==> config.mk <==
export PLATFORM = ihp-sg13g2
export DESIGN_NAME = ps2_keymap_decoder
export DESIGN_NICKNAME = d
export VERILOG_FILES = /design/src/rtl/ps2_keymap_decoder_pkg.sv /design/src/rtl/ps2_keymap_decoder_rx.sv /design/src/rtl/ps2_keymap_decoder.sv
export SDC_FILE = /design/constraint.sdc
export NUM_CORES = 1
export LEC_CHECK = 0
export BUFFER_PORTS_ARGS = -buffer_cell sg13g2_buf_2
export CAP_MARGIN = 20
export CORE_AREA = 24 24 172 175
export CTS_CLUSTER_DIAMETER = 40
export DETAILED_ROUTE_END_ITERATION = 16
export DIE_AREA = 0 0 196 199
export GPL_TIMING_DRIVEN = 0
export PLACE_DENSITY_LB_ADDON = 0.12
export REMOVE_ABC_BUFFERS = 1
export SYNTH_ARGS = -nofsm -noshare
export SYNTH_HDL_FRONTEND = slang
export SYNTH_SLANG_ARGS = --single-unit
==> constraint.sdc <==
create_clock -name clk -period 1.9 [get_ports clk]
set_input_delay 0.38 -clock clk [delete_from_list [all_inputs] [get_ports clk]]
set_output_delay 0.38 -clock clk [all_outputs]
set_load 0.03 [all_outputs]
==> src/rtl/ps2_keymap_decoder_pkg.sv <==
// Shared constants for the PS/2 keymap decoder: scancodes, action indices,
// prefix FSM encoding, default two-player keymap and the parity helper.
package ps2_keymap_decoder_pkg;

  // Prefix and key scancodes (set 2)
  localparam logic [7:0] SC_E0    = 8'hE0;
  localparam logic [7:0] SC_F0    = 8'hF0;
  localparam logic [7:0] SC_W     = 8'h1D;
  localparam logic [7:0] SC_A     = 8'h1C;
  localparam logic [7:0] SC_S     = 8'h1B;
  localparam logic [7:0] SC_D     = 8'h23;
  localparam logic [7:0] SC_SPACE = 8'h29;
  localparam logic [7:0] SC_UP    = 8'h75;
  localparam logic [7:0] SC_DOWN  = 8'h72;
  localparam logic [7:0] SC_LEFT  = 8'h6B;
  localparam logic [7:0] SC_RIGHT = 8'h74;
  localparam logic [7:0] SC_ENTER = 8'h5A;

  // Action indices inside one player's 5-bit group
  localparam int ACT_UP      = 0;
  localparam int ACT_DOWN    = 1;
  localparam int ACT_LEFT    = 2;
  localparam int ACT_RIGHT   = 3;
  localparam int ACT_FIRE    = 4;
  localparam int NUM_ACTIONS = 5;

  // Keymap entry width: {ext, code}
  localparam int KEY_W = 9;

  // "No direction remembered" marker for the exclusive resolver
  localparam logic [2:0] DIR_NONE = 3'd4;

  // Prefix tracker states
  typedef enum logic [1:0] {
    PFX_IDLE    = 2'd0,
    PFX_EXT     = 2'd1,
    PFX_BRK     = 2'd2,
    PFX_EXT_BRK = 2'd3
  } pfx_state_t;

  // Default map, MSB entry first: P2 fire,right,left,down,up then P1 fire..up
  localparam logic [89:0] DEFAULT_KEYMAP = {
    1'b0, SC_ENTER, 1'b1, SC_RIGHT, 1'b1, SC_LEFT, 1'b1, SC_DOWN, 1'b1, SC_UP,
    1'b0, SC_SPACE, 1'b0, SC_D,     1'b0, SC_A,    1'b0, SC_S,    1'b0, SC_W
  };

  // Odd parity holds when data plus parity bit contain an odd number of ones
  function automatic logic odd_parity_ok(input logic [8:0] data_and_parity);
    return ^data_and_parity;
  endfunction

endpackage

==> src/rtl/ps2_keymap_decoder_rx.sv <==
// PS/2 receiver: synchronises and debounces kclk/kdata, frames 11-bit
// packets on filtered kclk falls, checks start/stop/parity and aborts stalled
// frames. Emits registered frame_valid/scancode/frame_err pulses.
module ps2_rx
  import ps2_keymap_decoder_pkg::*;
#(
  parameter int FILTER_LEN  = 4,
  parameter int TIMEOUT_CYC = 200000
) (
  input  logic       clk,
  input  logic       rst,
  input  logic       kclk,
  input  logic       kdata,
  output logic       frame_valid,
  output logic [7:0] scancode,
  output logic       frame_err
);

  localparam int FW = (FILTER_LEN > 1) ? $clog2(FILTER_LEN + 1) : 1;
  localparam int TW = $clog2(TIMEOUT_CYC + 1);

  logic [1:0]    kclk_sync;
  logic [1:0]    kdata_sync;
  logic          kclk_filt;
  logic          kdata_filt;
  logic          kclk_filt_d;
  logic [FW-1:0] kclk_cnt;
  logic [FW-1:0] kdata_cnt;
  logic [9:0]    shreg;
  logic [3:0]    bit_cnt;
  logic [TW-1:0] timer;

  logic          fall;
  logic [10:0]   word;
  logic          word_ok;
  logic          timeout;

  // Two-flop synchronisers; idle PS/2 lines are high
  always_ff @(posedge clk) begin
    if (rst) begin
      kclk_sync  <= 2'b11;
      kdata_sync <= 2'b11;
    end else begin
      kclk_sync  <= {kclk_sync[0], kclk};
      kdata_sync <= {kdata_sync[0], kdata};
    end
  end

  // Debounce: a filtered line follows only after FILTER_LEN differing samples in a row
  always_ff @(posedge clk) begin
    if (rst) begin
      kclk_filt   <= 1'b1;
      kdata_filt  <= 1'b1;
      kclk_cnt    <= {FW{1'b0}};
      kdata_cnt   <= {FW{1'b0}};
      kclk_filt_d <= 1'b1;
    end else begin
      kclk_filt_d <= kclk_filt;
      if (kclk_sync[1] == kclk_filt) begin
        kclk_cnt <= {FW{1'b0}};
      end else if (kclk_cnt == FW'(FILTER_LEN - 1)) begin
        kclk_filt <= kclk_sync[1];
        kclk_cnt  <= {FW{1'b0}};
      end else begin
        kclk_cnt <= kclk_cnt + FW'(1);
      end
      if (kdata_sync[1] == kdata_filt) begin
        kdata_cnt <= {FW{1'b0}};
      end else if (kdata_cnt == FW'(FILTER_LEN - 1)) begin
        kdata_filt <= kdata_sync[1];
        kdata_cnt  <= {FW{1'b0}};
      end else begin
        kdata_cnt <= kdata_cnt + FW'(1);
      end
    end
  end

  // Falling edge, completed word and frame checks
  always_comb begin
    fall    = kclk_filt_d & ~kclk_filt;
    word    = {kdata_filt, shreg};
    word_ok = (word[0] == 1'b0) && (word[10] == 1'b1) && odd_parity_ok(word[9:1]);
    timeout = (bit_cnt != 4'd0) && (timer == TW'(TIMEOUT_CYC - 1));
  end

  // Bit collection, frame completion and stall timeout
  always_ff @(posedge clk) begin
    if (rst) begin
      bit_cnt     <= 4'd0;
      shreg       <= 10'd0;
      timer       <= {TW{1'b0}};
      frame_valid <= 1'b0;
      frame_err   <= 1'b0;
      scancode    <= 8'h00;
    end else begin
      frame_valid <= 1'b0;
      frame_err   <= 1'b0;
      if (fall) begin
        timer <= {TW{1'b0}};
        if (bit_cnt == 4'd10) begin
          bit_cnt <= 4'd0;
          if (word_ok) begin
            frame_valid <= 1'b1;
            scancode    <= word[8:1];
          end else begin
            frame_err <= 1'b1;
          end
        end else begin
          bit_cnt <= bit_cnt + 4'd1;
          shreg   <= {kdata_filt, shreg[9:1]};
        end
      end else if (timeout) begin
        bit_cnt   <= 4'd0;
        timer     <= {TW{1'b0}};
        frame_err <= 1'b1;
      end else if (bit_cnt != 4'd0) begin
        timer <= timer + TW'(1);
      end else begin
        timer <= {TW{1'b0}};
      end
    end
  end

endmodule

==> src/rtl/ps2_keymap_decoder.sv <==
// PS/2 keyboard front end for the tank game: receives bytes, tracks E0/F0
// prefixes, maps key events onto per-player held actions and optionally
// reduces each player's directions to a single active one.
module ps2_keymap_decoder
  import ps2_keymap_decoder_pkg::*;
#(
  parameter int                          NUM_PLAYERS   = 2,
  parameter logic [NUM_PLAYERS*45-1:0]   KEYMAP        = DEFAULT_KEYMAP,
  parameter int                          FILTER_LEN    = 4,
  parameter int                          TIMEOUT_CYC   = 200000,
  parameter int                          DIR_EXCLUSIVE = 1
) (
  input  logic                     clk,
  input  logic                     rst,
  input  logic                     kclk,
  input  logic                     kdata,
  output logic [NUM_PLAYERS*5-1:0] act_held,
  output logic [NUM_PLAYERS-1:0]   fire_pulse,
  output logic                     frame_valid,
  output logic [7:0]               scancode,
  output logic                     frame_err
);

  localparam int NA = NUM_PLAYERS * NUM_ACTIONS;

  pfx_state_t                   state;
  pfx_state_t                   state_next;
  logic                         ev_valid;
  logic                         ev_ext;
  logic                         ev_brk;
  logic [NA-1:0]                held;
  logic [NA-1:0]                held_next;
  logic [NA-1:0]                act_next;
  logic [NUM_PLAYERS-1:0]       fire_next;
  logic [NUM_PLAYERS-1:0][2:0]  last_dir;
  logic [NUM_PLAYERS-1:0][2:0]  last_dir_next;
  logic [2:0]                   sel;

  ps2_rx #(
    .FILTER_LEN (FILTER_LEN),
    .TIMEOUT_CYC(TIMEOUT_CYC)
  ) u_rx (
    .clk        (clk),
    .rst        (rst),
    .kclk       (kclk),
    .kdata      (kdata),
    .frame_valid(frame_valid),
    .scancode   (scancode),
    .frame_err  (frame_err)
  );

  // Prefix tracker: accumulate E0/F0 flags, emit a key event on any other byte
  always_comb begin
    state_next = state;
    ev_valid   = 1'b0;
    ev_ext     = 1'b0;
    ev_brk     = 1'b0;
    if (frame_err) begin
      state_next = PFX_IDLE;
    end else if (frame_valid) begin
      case (state)
        PFX_IDLE: begin
          if (scancode == SC_E0) begin
            state_next = PFX_EXT;
          end else if (scancode == SC_F0) begin
            state_next = PFX_BRK;
          end else begin
            ev_valid   = 1'b1;
            state_next = PFX_IDLE;
          end
        end
        PFX_EXT: begin
          if (scancode == SC_E0) begin
            state_next = PFX_EXT;
          end else if (scancode == SC_F0) begin
            state_next = PFX_EXT_BRK;
          end else begin
            ev_valid   = 1'b1;
            ev_ext     = 1'b1;
            state_next = PFX_IDLE;
          end
        end
        PFX_BRK: begin
          if (scancode == SC_E0) begin
            state_next = PFX_EXT_BRK;
          end else if (scancode == SC_F0) begin
            state_next = PFX_BRK;
          end else begin
            ev_valid   = 1'b1;
            ev_brk     = 1'b1;
            state_next = PFX_IDLE;
          end
        end
        PFX_EXT_BRK: begin
          if ((scancode == SC_E0) || (scancode == SC_F0)) begin
            state_next = PFX_EXT_BRK;
          end else begin
            ev_valid   = 1'b1;
            ev_ext     = 1'b1;
            ev_brk     = 1'b1;
            state_next = PFX_IDLE;
          end
        end
        default: state_next = PFX_IDLE;
      endcase
    end else begin
      state_next = state;
    end
  end

  // Keymap match: every matching entry is set on make or cleared on break
  always_comb begin
    held_next     = held;
    last_dir_next = last_dir;
    fire_next     = {NUM_PLAYERS{1'b0}};
    if (ev_valid) begin
      for (int i = 0; i < NA; i++) begin
        if (KEYMAP[i*KEY_W +: KEY_W] == {ev_ext, scancode}) begin
          if (ev_brk) begin
            held_next[i] = 1'b0;
          end else begin
            held_next[i] = 1'b1;
            if ((i % NUM_ACTIONS) == ACT_FIRE) begin
              // Typematic repeats arrive with the bit already set: no pulse
              fire_next[i / NUM_ACTIONS] = fire_next[i / NUM_ACTIONS] | ~held[i];
            end else begin
              last_dir_next[i / NUM_ACTIONS] = 3'(i % NUM_ACTIONS);
            end
          end
        end else begin
          held_next[i] = held_next[i];
        end
      end
    end else begin
      held_next = held;
    end
  end

  // Direction resolver: latest still-held make wins, else lowest held index
  always_comb begin
    act_next = held_next;
    sel      = DIR_NONE;
    if (DIR_EXCLUSIVE != 0) begin
      for (int p = 0; p < NUM_PLAYERS; p++) begin
        sel = DIR_NONE;
        for (int a = ACT_RIGHT; a >= ACT_UP; a--) begin
          if (held_next[p*NUM_ACTIONS + a]) begin
            sel = 3'(a);
          end else begin
            sel = sel;
          end
        end
        if ((last_dir_next[p] != DIR_NONE) &&
            held_next[p*NUM_ACTIONS + int'(last_dir_next[p])]) begin
          sel = last_dir_next[p];
        end else begin
          sel = sel;
        end
        for (int a = ACT_UP; a <= ACT_RIGHT; a++) begin
          act_next[p*NUM_ACTIONS + a] = (sel == 3'(a));
        end
      end
    end else begin
      act_next = held_next;
    end
  end

  // State, held bitmap and registered action outputs
  always_ff @(posedge clk) begin
    if (rst) begin
      state      <= PFX_IDLE;
      held       <= {NA{1'b0}};
      last_dir   <= {NUM_PLAYERS{DIR_NONE}};
      act_held   <= {NA{1'b0}};
      fire_pulse <= {NUM_PLAYERS{1'b0}};
    end else begin
      state      <= state_next;
      held       <= held_next;
      last_dir   <= last_dir_next;
      act_held   <= act_next;
      fire_pulse <= fire_next;
    end
  end

endmodule

==> results.sh, run 1 <==
export IMPL_drv_cap=0
export IMPL_cts_root_buf="buf_8"
export IMPL_r2r_setup_slack_ns=0.07
export IMPL_clkLatencyLatePin_ns=0.30
export IMPL_gp_congestion=0.495
export IMPL_htreeDepth=4
export IMPL_design_area_sq_um=9840
export IMPL_fmax_ghz=0.546
export IMPL_clk_pin_slew_ns=0.03
export IMPL_cp_end_kind="flip-flop"
export IMPL_r2r_end="act_held[2]"
export IMPL_finalCritPeriodShare_pct=96.4
export IMPL_grt_max_degree=17
export IMPL_yosys_warnings=1
export IMPL_status="finished with violations"
export IMPL_taps=0
export IMPL_dieWidth_um=196
export IMPL_synth_area_sq_um=8150
export IMPL_cts_made_buffers=17
export IMPL_setup_tns_ns=0
export IMPL_grt_pass1_wl_mm=21.8
export IMPL_crit_slowest_cell="mux2_2"
export IMPL_hold_slack_ns=0.246
export IMPL_leakagePower_nw=793
export IMPL_ios=26
export IMPL_wl_per_cell_um=21.7
export IMPL_hold_viol=0
export IMPL_clock_sinks=83
export IMPL_finalNetCount=618
export IMPL_r2r_cells=11
export IMPL_dieArea_sq_um=39000
export IMPL_synth_area_leaders="dfrbpq_1 (50%), nor2_1 (5.5%), nand2_1 (4.5%)"
export IMPL_drtPass1Iterations=5
export IMPL_nFillCells=1332
export IMPL_holdPathEnd="u_rx.kdata_sync[0]"
export IMPL_synth_avg_cell_area_sq_um=17.3
export IMPL_core_sq_um=21800
export IMPL_remaining_drc_errors=0
export IMPL_synth_top_area_share_pct=49.9
export IMPL_path_cells="buf_8 > nand3b_1 > buf_2 > nor3_2 > nand3_1 > mux2_2 > mux4_1 > a221oi_1 > buf_2 > nand4_1 > a21oi_1"
export IMPL_portBuffers=25
export IMPL_relSlewSlack_pct=88.5
export IMPL_insertedDiodeCount=0
export IMPL_synth_cells=472
export IMPL_slowest_delay_ns=0.21
export IMPL_layout_cells_most_common="tiehi"
export IMPL_cp_max_fo=8
export IMPL_ant_nets=0
export IMPL_violations="max-fanout violations"
export IMPL_drive_above_1_share_pct=14.6
export IMPL_synth_top_flop_cell="dfrbpq_1"
export IMPL_worst_pin_slew_ns=0.289
export IMPL_wl_metal4_um=343
export IMPL_clock_path_buffers=2
export IMPL_gr_total_overflow=0
export IMPL_placed_area_sq_um=8680
export IMPL_min_period_ns=1.83
export IMPL_initial_utilization_pct=37.4
export IMPL_viasPerCell=5.46
export IMPL_dpl_hpwl_mm=9.91
export IMPL_finClkSkew_ns=0.00580
export IMPL_yosysSeqAreaShare_pct=49.9
export IMPL_synth_distinct_cells=41
export IMPL_grt_use_total_pct=4.85
export IMPL_slew_violations=0
export IMPL_die_height_um=199
export IMPL_r2r_start="u_rx.scancode[2]"
export IMPL_p_per_area_nw_per_um2=435
export IMPL_cp_data_required_time_ns=2.07
export IMPL_cts_hold_buffers=0
export IMPL_ir_worst_vdd_uv=12200
export IMPL_min_path_cells=2
export IMPL_setup_viol=0
export IMPL_wl_metal3_mm=5.78
export IMPL_cts_tree="built"
export IMPL_num_vias=3415
export IMPL_drt_initial_drc_count=178
export IMPL_ys_ff_latch=83
export IMPL_num_rows=39
export IMPL_hold_path_class="primary input to flip-flop"
export IMPL_drt_metal2_wl_mm=7.43
export IMPL_startpoint_type="flip-flop"
export IMPL_wl_mm=13.6
export IMPL_drv_fanout=1
export IMPL_worst_setup_path_type="flip-flop to flip-flop"
export IMPL_area_growth_pct=20.7
export IMPL_antenna_found_initial=0
export IMPL_arrival_ns=2.00
export IMPL_layout_common_cells="tiehi (83), dfrbpq_1 (78), nor2_1 (61)"
export IMPL_cpMostUsedCell="buf_2"
export IMPL_synth_top_cell_by_area="dfrbpq_1"
export IMPL_min_from="kdata"
export IMPL_grt_pass1_vias=3465
worst max path at each step:
| stage | startpoint | to | cells past startpoint |
|---|---|---|---|
| final | u_rx.scancode[2] | act_held[2] | 11 |
| after global routing | u_rx.scancode[2] | act_held[3] | 12 |
| after CTS | u_rx.scancode[1] | act_held[2] | 11 |
| after detailed placement | u_rx.scancode[2] | act_held[2] | 9 |
| after global placement | u_rx.scancode[2] | act_held[2] | 8 |
| after floorplan | u_rx.scancode[2] | act_held[2] | 8 |
cell families (layout without fill, tap and decap cells):
| group | Yosys count | count (layout) | share of synthesized area, % |
|---|---|---|---|
| AND/OR/NAND/NOR | 233 | 233 | 25.9 |
| AO/OA/AOI/OAI | 50 | 50 | 5.94 |
| multiplexers | 21 | 21 | 5.32 |
| other | 1 | 83 | 0.0890 |
| XOR/XNOR | 31 | 31 | 5.52 |
| flip-flops | 83 | 83 | 49.9 |
| buffers and inverters | 53 | 124 | 7.39 |
final cells by class:
cell class,count,area (sq um),area share (%)
flip-flops and latches,83,4080,41.4
multi-input cells,335,3520,35.8
clock buffers,17,749,7.62
repair buffers,75,711,7.23
tie cells,83,602,6.12
inverters,19,105,1.07
clock inverters,13,70.8,0.719
per-layer routing:
metal	track usage [%]	vias to the layer above	part of all wire (%)
Metal4	0	0	2.5
Metal2	12.1	1480	55
Metal1	-	1865	-
Metal5	0	-	0
Metal3	7.76	70	43
Yosys cell counts, types with 2 or more instances:
cell      number
a22oi_1        3
buf_8          7
nor4_1        12
buf_1         21
buf_4          3
or2_1          7
nor2b_1        4
inv_1         18
nand2b_1       9
mux4_1         2
and3_1         5
o21ai_1       10
xnor2_1       19
and2_1        19
buf_16         3
and4_1         2
nor4_2         4
or2_2          2
nand3_1       15
nor2_1        62
a221oi_1       4
a21oi_1       32
nand2_1       50
dfrbpq_1      83
nand3b_1      10
mux2_2         7
nand4_1        5
mux2_1        12
or3_1          3
nor3_1        17
xor2_1        12
power breakdown:
| part | switching (mW) | total, mW | internal [mW] |
|---|---|---|---|
| logic | 0.0453 | 0.0653 | 0.0199 |
| clock network | 0.584 | 1.86 | 1.28 |
| registers | 0.00206 | 2.35 | 2.35 |
| total | 0.632 | 4.28 | 3.65 |
stage by stage:
stage / util [%] / total power [mW] / cells / setup slack, ns
after floorplan: - / 2.41 / 520 / -0.160
after global placement: 38.9 / 2.43 / 545 / -0.384
after detailed placement: 39.8 / 2.43 / 573 / -0.494
after CTS: 44.1 / 4.32 / 611 / -0.0105
after global routing: 45.1 / 4.41 / 625 / -0.0373
final: 45.1 / 4.28 / 625 / 0.0693
critical path: cells and delay by family, from the launching register on:
| kind | cells | cell delay, ns |
|---|---|---|
| and+or+nand+nor | 4 | 0.51 |
| AOI/OAI and AO/OA | 2 | 0.23 |
| muxes | 2 | 0.42 |
| buffers and inverters | 3 | 0.34 |
| DFF | 1 | 0.19 |
state kept, by name, summed over array words and instances (netlist names):
signal,cells
u_rx.kclk_cnt,3
act_held,10
fire_pulse,2
u_rx.bit_cnt,4
u_rx.kdata_filt,1
u_rx.timer,18
u_rx.kclk_sync,2
last_dir,6
held,8
u_rx.kdata_cnt,3
u_rx.scancode,8
u_rx.kclk_filt_d,1
state,2
u_rx.kdata_sync,2
u_rx.kclk_filt,1
u_rx.frame_valid,1
u_rx.shreg,10
u_rx.frame_err,1
timing repair:
action                                  4_1_cts  5_1_grt
endpoints found under the setup margin        8        8
setup buffers                                 8       16
gates resized for setup                      16       24
pin swaps                                     5       19
Power figures use the tool's default switching activity.
==> inputs of run 2 (changes only) <==
--- a/config.mk
+++ b/config.mk
@@ -6,11 +6,10 @@
 export NUM_CORES = 1
 export LEC_CHECK = 0
 export BUFFER_PORTS_ARGS = -buffer_cell sg13g2_buf_2
-export CAP_MARGIN = 20
-export CORE_AREA = 24 24 172 175
+export CORE_AREA = 24 24 149 202
 export CTS_CLUSTER_DIAMETER = 40
 export DETAILED_ROUTE_END_ITERATION = 16
-export DIE_AREA = 0 0 196 199
+export DIE_AREA = 0 0 173 226
 export GPL_TIMING_DRIVEN = 0
 export PLACE_DENSITY_LB_ADDON = 0.12
 export REMOVE_ABC_BUFFERS = 1
==> run 2 against run 1 <==
  * Non-clock buffer count rose by 19
  * The run still ends with max-fanout violations unresolved
  * Fmax fell by 0.23%
  * Sequential power barely moved
  * Wire length rose by 3.7%
  * Critical path type unchanged
  * Critical path depth rose by 1
  * Clock power barely moved
  * Clock-buffer cell count did not move
  * Highest routed layer unchanged
  * Core utilization rose by 0.90 points
  * Die area rose by 0.24%
  * Flip-flop and latch count did not move
  * Cell area rose by 1.5%
==> results.sh, run 2 (same netlist as run 1, synthesis figures left out) <==
export IMPL_status="finished with violations"
export IMPL_violations="max-fanout violations"
export IMPL_fmax_ghz=0.545
export IMPL_ios=26
export IMPL_gr_total_overflow=0
export IMPL_top_register="u_rx.timer"
export IMPL_nFillCells=1280
export IMPL_dieWidth_um=173
export IMPL_cpMostUsedCell="buf_2"
export IMPL_grt_max_degree=17
export IMPL_r2r_setup_slack_ns=0.06
export IMPL_num_rows=46
export IMPL_r2r_start="u_rx.scancode[4]"
export IMPL_cp_end_kind="flip-flop"
export IMPL_drt_initial_drc_count=168
export IMPL_dpl_hpwl_mm=10.4
export IMPL_relSlewSlack_pct=87.9
export IMPL_ant_nets=0
export IMPL_clkLatencyLatePin_ns=0.29
export IMPL_finalCritPeriodShare_pct=96.6
export IMPL_slew_violations=0
export IMPL_p_per_area_nw_per_um2=430
export IMPL_viasPerCell=5.54
export IMPL_r2r_end="act_held[2]"
export IMPL_taps=0
export IMPL_slowest_delay_ns=0.20
export IMPL_preCtsSetupSlack_ns=-0.563
export IMPL_gp_congestion=0.472
export IMPL_dp_cells=575
export IMPL_die_height_um=226
export IMPL_core_sq_um=21700
export IMPL_drive_above_1_share_pct=14.3
export IMPL_wl_per_cell_um=21.8
export IMPL_arrival_ns=2.00
export IMPL_finClkSkew_ns=0.00438
export IMPL_area_growth_pct=22.5
export IMPL_setup_tns_ns=0
export IMPL_grt_pass1_wl_mm=22.1
export IMPL_reg_top3="u_rx.timer: 18 flops, act_held: 10 flops, u_rx.shreg: 10 flops"
export IMPL_leakagePower_nw=787
export IMPL_drv_cap=0
export IMPL_worst_setup_path_type="flip-flop to flip-flop"
export IMPL_initial_utilization_pct=37.6
export IMPL_min_from="kdata"
export IMPL_cp_data_required_time_ns=2.06
export IMPL_finalWorstSetupSlack_ns=0.0650
export IMPL_cts_made_buffers=17
export IMPL_clk_pin_slew_ns=0.03
export IMPL_placed_area_sq_um=8690
export IMPL_drv_fanout=1
export IMPL_hold_viol=0
export IMPL_clock_sinks=83
export IMPL_hold_path_class="primary input to flip-flop"
export IMPL_stdcell_count=644
export IMPL_num_vias=3569
export IMPL_crit_slowest_cell="dfrbpq_2"
export IMPL_holdPathEnd="u_rx.kdata_sync[0]"
export IMPL_setup_viol=0
export IMPL_antenna_found_initial=0
export IMPL_multi_input_area_sq_um=3530
export IMPL_insertedDiodeCount=0
export IMPL_cts_tree="built"
export IMPL_path_cells="buf_8 > nand3b_1 > buf_2 > nor3_2 > nand3_1 > buf_4 > mux2_2 > mux4_1 > a221oi_1 > buf_2 > nand4_1 > a21oi_1"
export IMPL_clock_path_buffers=2
export IMPL_rsz0062_at_grt="yes"
export IMPL_cts_root_buf="buf_8"
export IMPL_finalNetCount=637
export IMPL_cts_hold_buffers=0
export IMPL_htreeDepth=4
export IMPL_regArea_sq_um=4080
export IMPL_portBuffers=25
export IMPL_layout_common_cells="tiehi (83), dfrbpq_1 (78), nor2_1 (61)"
export IMPL_drtPass1Iterations=4
export IMPL_design_area_sq_um=9990
export IMPL_worst_pin_slew_ns=0.303
export IMPL_dieArea_sq_um=39100
export IMPL_startpoint_type="flip-flop"
export IMPL_layout_cells_most_common="tiehi"
export IMPL_ir_worst_vdd_uv=8390
export IMPL_crit_buf_inv=4
export IMPL_min_path_cells=2
export IMPL_grt_use_total_pct=4.86
export IMPL_wl_mm=14.1
export IMPL_grt_pass1_vias=3417
export IMPL_largest_register_ffs=18
export IMPL_cp_max_fo=8
export IMPL_min_period_ns=1.84
export IMPL_fin_util_pct=46.0
export IMPL_cp_top_family="buffers and inverters"
export IMPL_remaining_drc_errors=0
export IMPL_r2r_cells=12
run 2: cell types whose count changed in the layout (fill, tap and decap cells not counted), sizes merged:
| cell | change |
|---|---|
| buf | +19 |
run 2: what timing repair did:
action                     CTS  global route
gates resized for setup     15            23
pin swaps                    7            11
hold endpoints to repair     0             0
setup endpoints to repair    8             9
setup buffers               17            25
cloned                       0             0
run 2: routing by layer:
| metal | global-route usage [%] | routed length, um | up-vias |
|---|---|---|---|
| Metal1 | - | - | 1905 |
| Metal2 | 13.9 | 8280 | 1560 |
| Metal3 | 6.46 | 5050 | 104 |
| Metal4 | 0 | 732 | 0 |
| Metal5 | 0 | 0 | - |
run 2: worst max path at each step:
stage	slack, ns	end	start	depth (start not counted)
after detailed placement	-0.56	act_held[2]	u_rx.scancode[2]	10
after CTS	0.004	act_held[1]	state[1]	12
after global placement	-0.45	act_held[2]	u_rx.scancode[2]	8
final	0.06	act_held[2]	u_rx.scancode[4]	12
after global routing	-0.02	act_held[2]	state[1]	14
after floorplan	-0.16	act_held[2]	u_rx.scancode[2]	8
run 2: final cells by class:
| type | instances | share of cell area (%) |
|---|---|---|
| sequential | 83 | 40.8 |
| clock inverter | 13 | 0.708 |
| tie | 83 | 6.03 |
| multi-input combinational | 335 | 35.3 |
| timing repair buffer | 94 | 8.59 |
| clock buffer | 17 | 7.50 |
| inverter | 19 | 1.05 |
run 2: report_power, final:
group,switching [mW],internal (mW)
sequential,0.00204,2.35
combinational,0.0503,0.0264
clock,0.586,1.28
total,0.638,3.66
run 2: through the flow:
step,hold slack (ns),total power [mW]
after detailed placement,0.274,2.43
after global routing,0.223,4.41
after floorplan,0.258,2.41
after global placement,0.268,2.43
after CTS,0.235,4.32
final,0.251,4.29
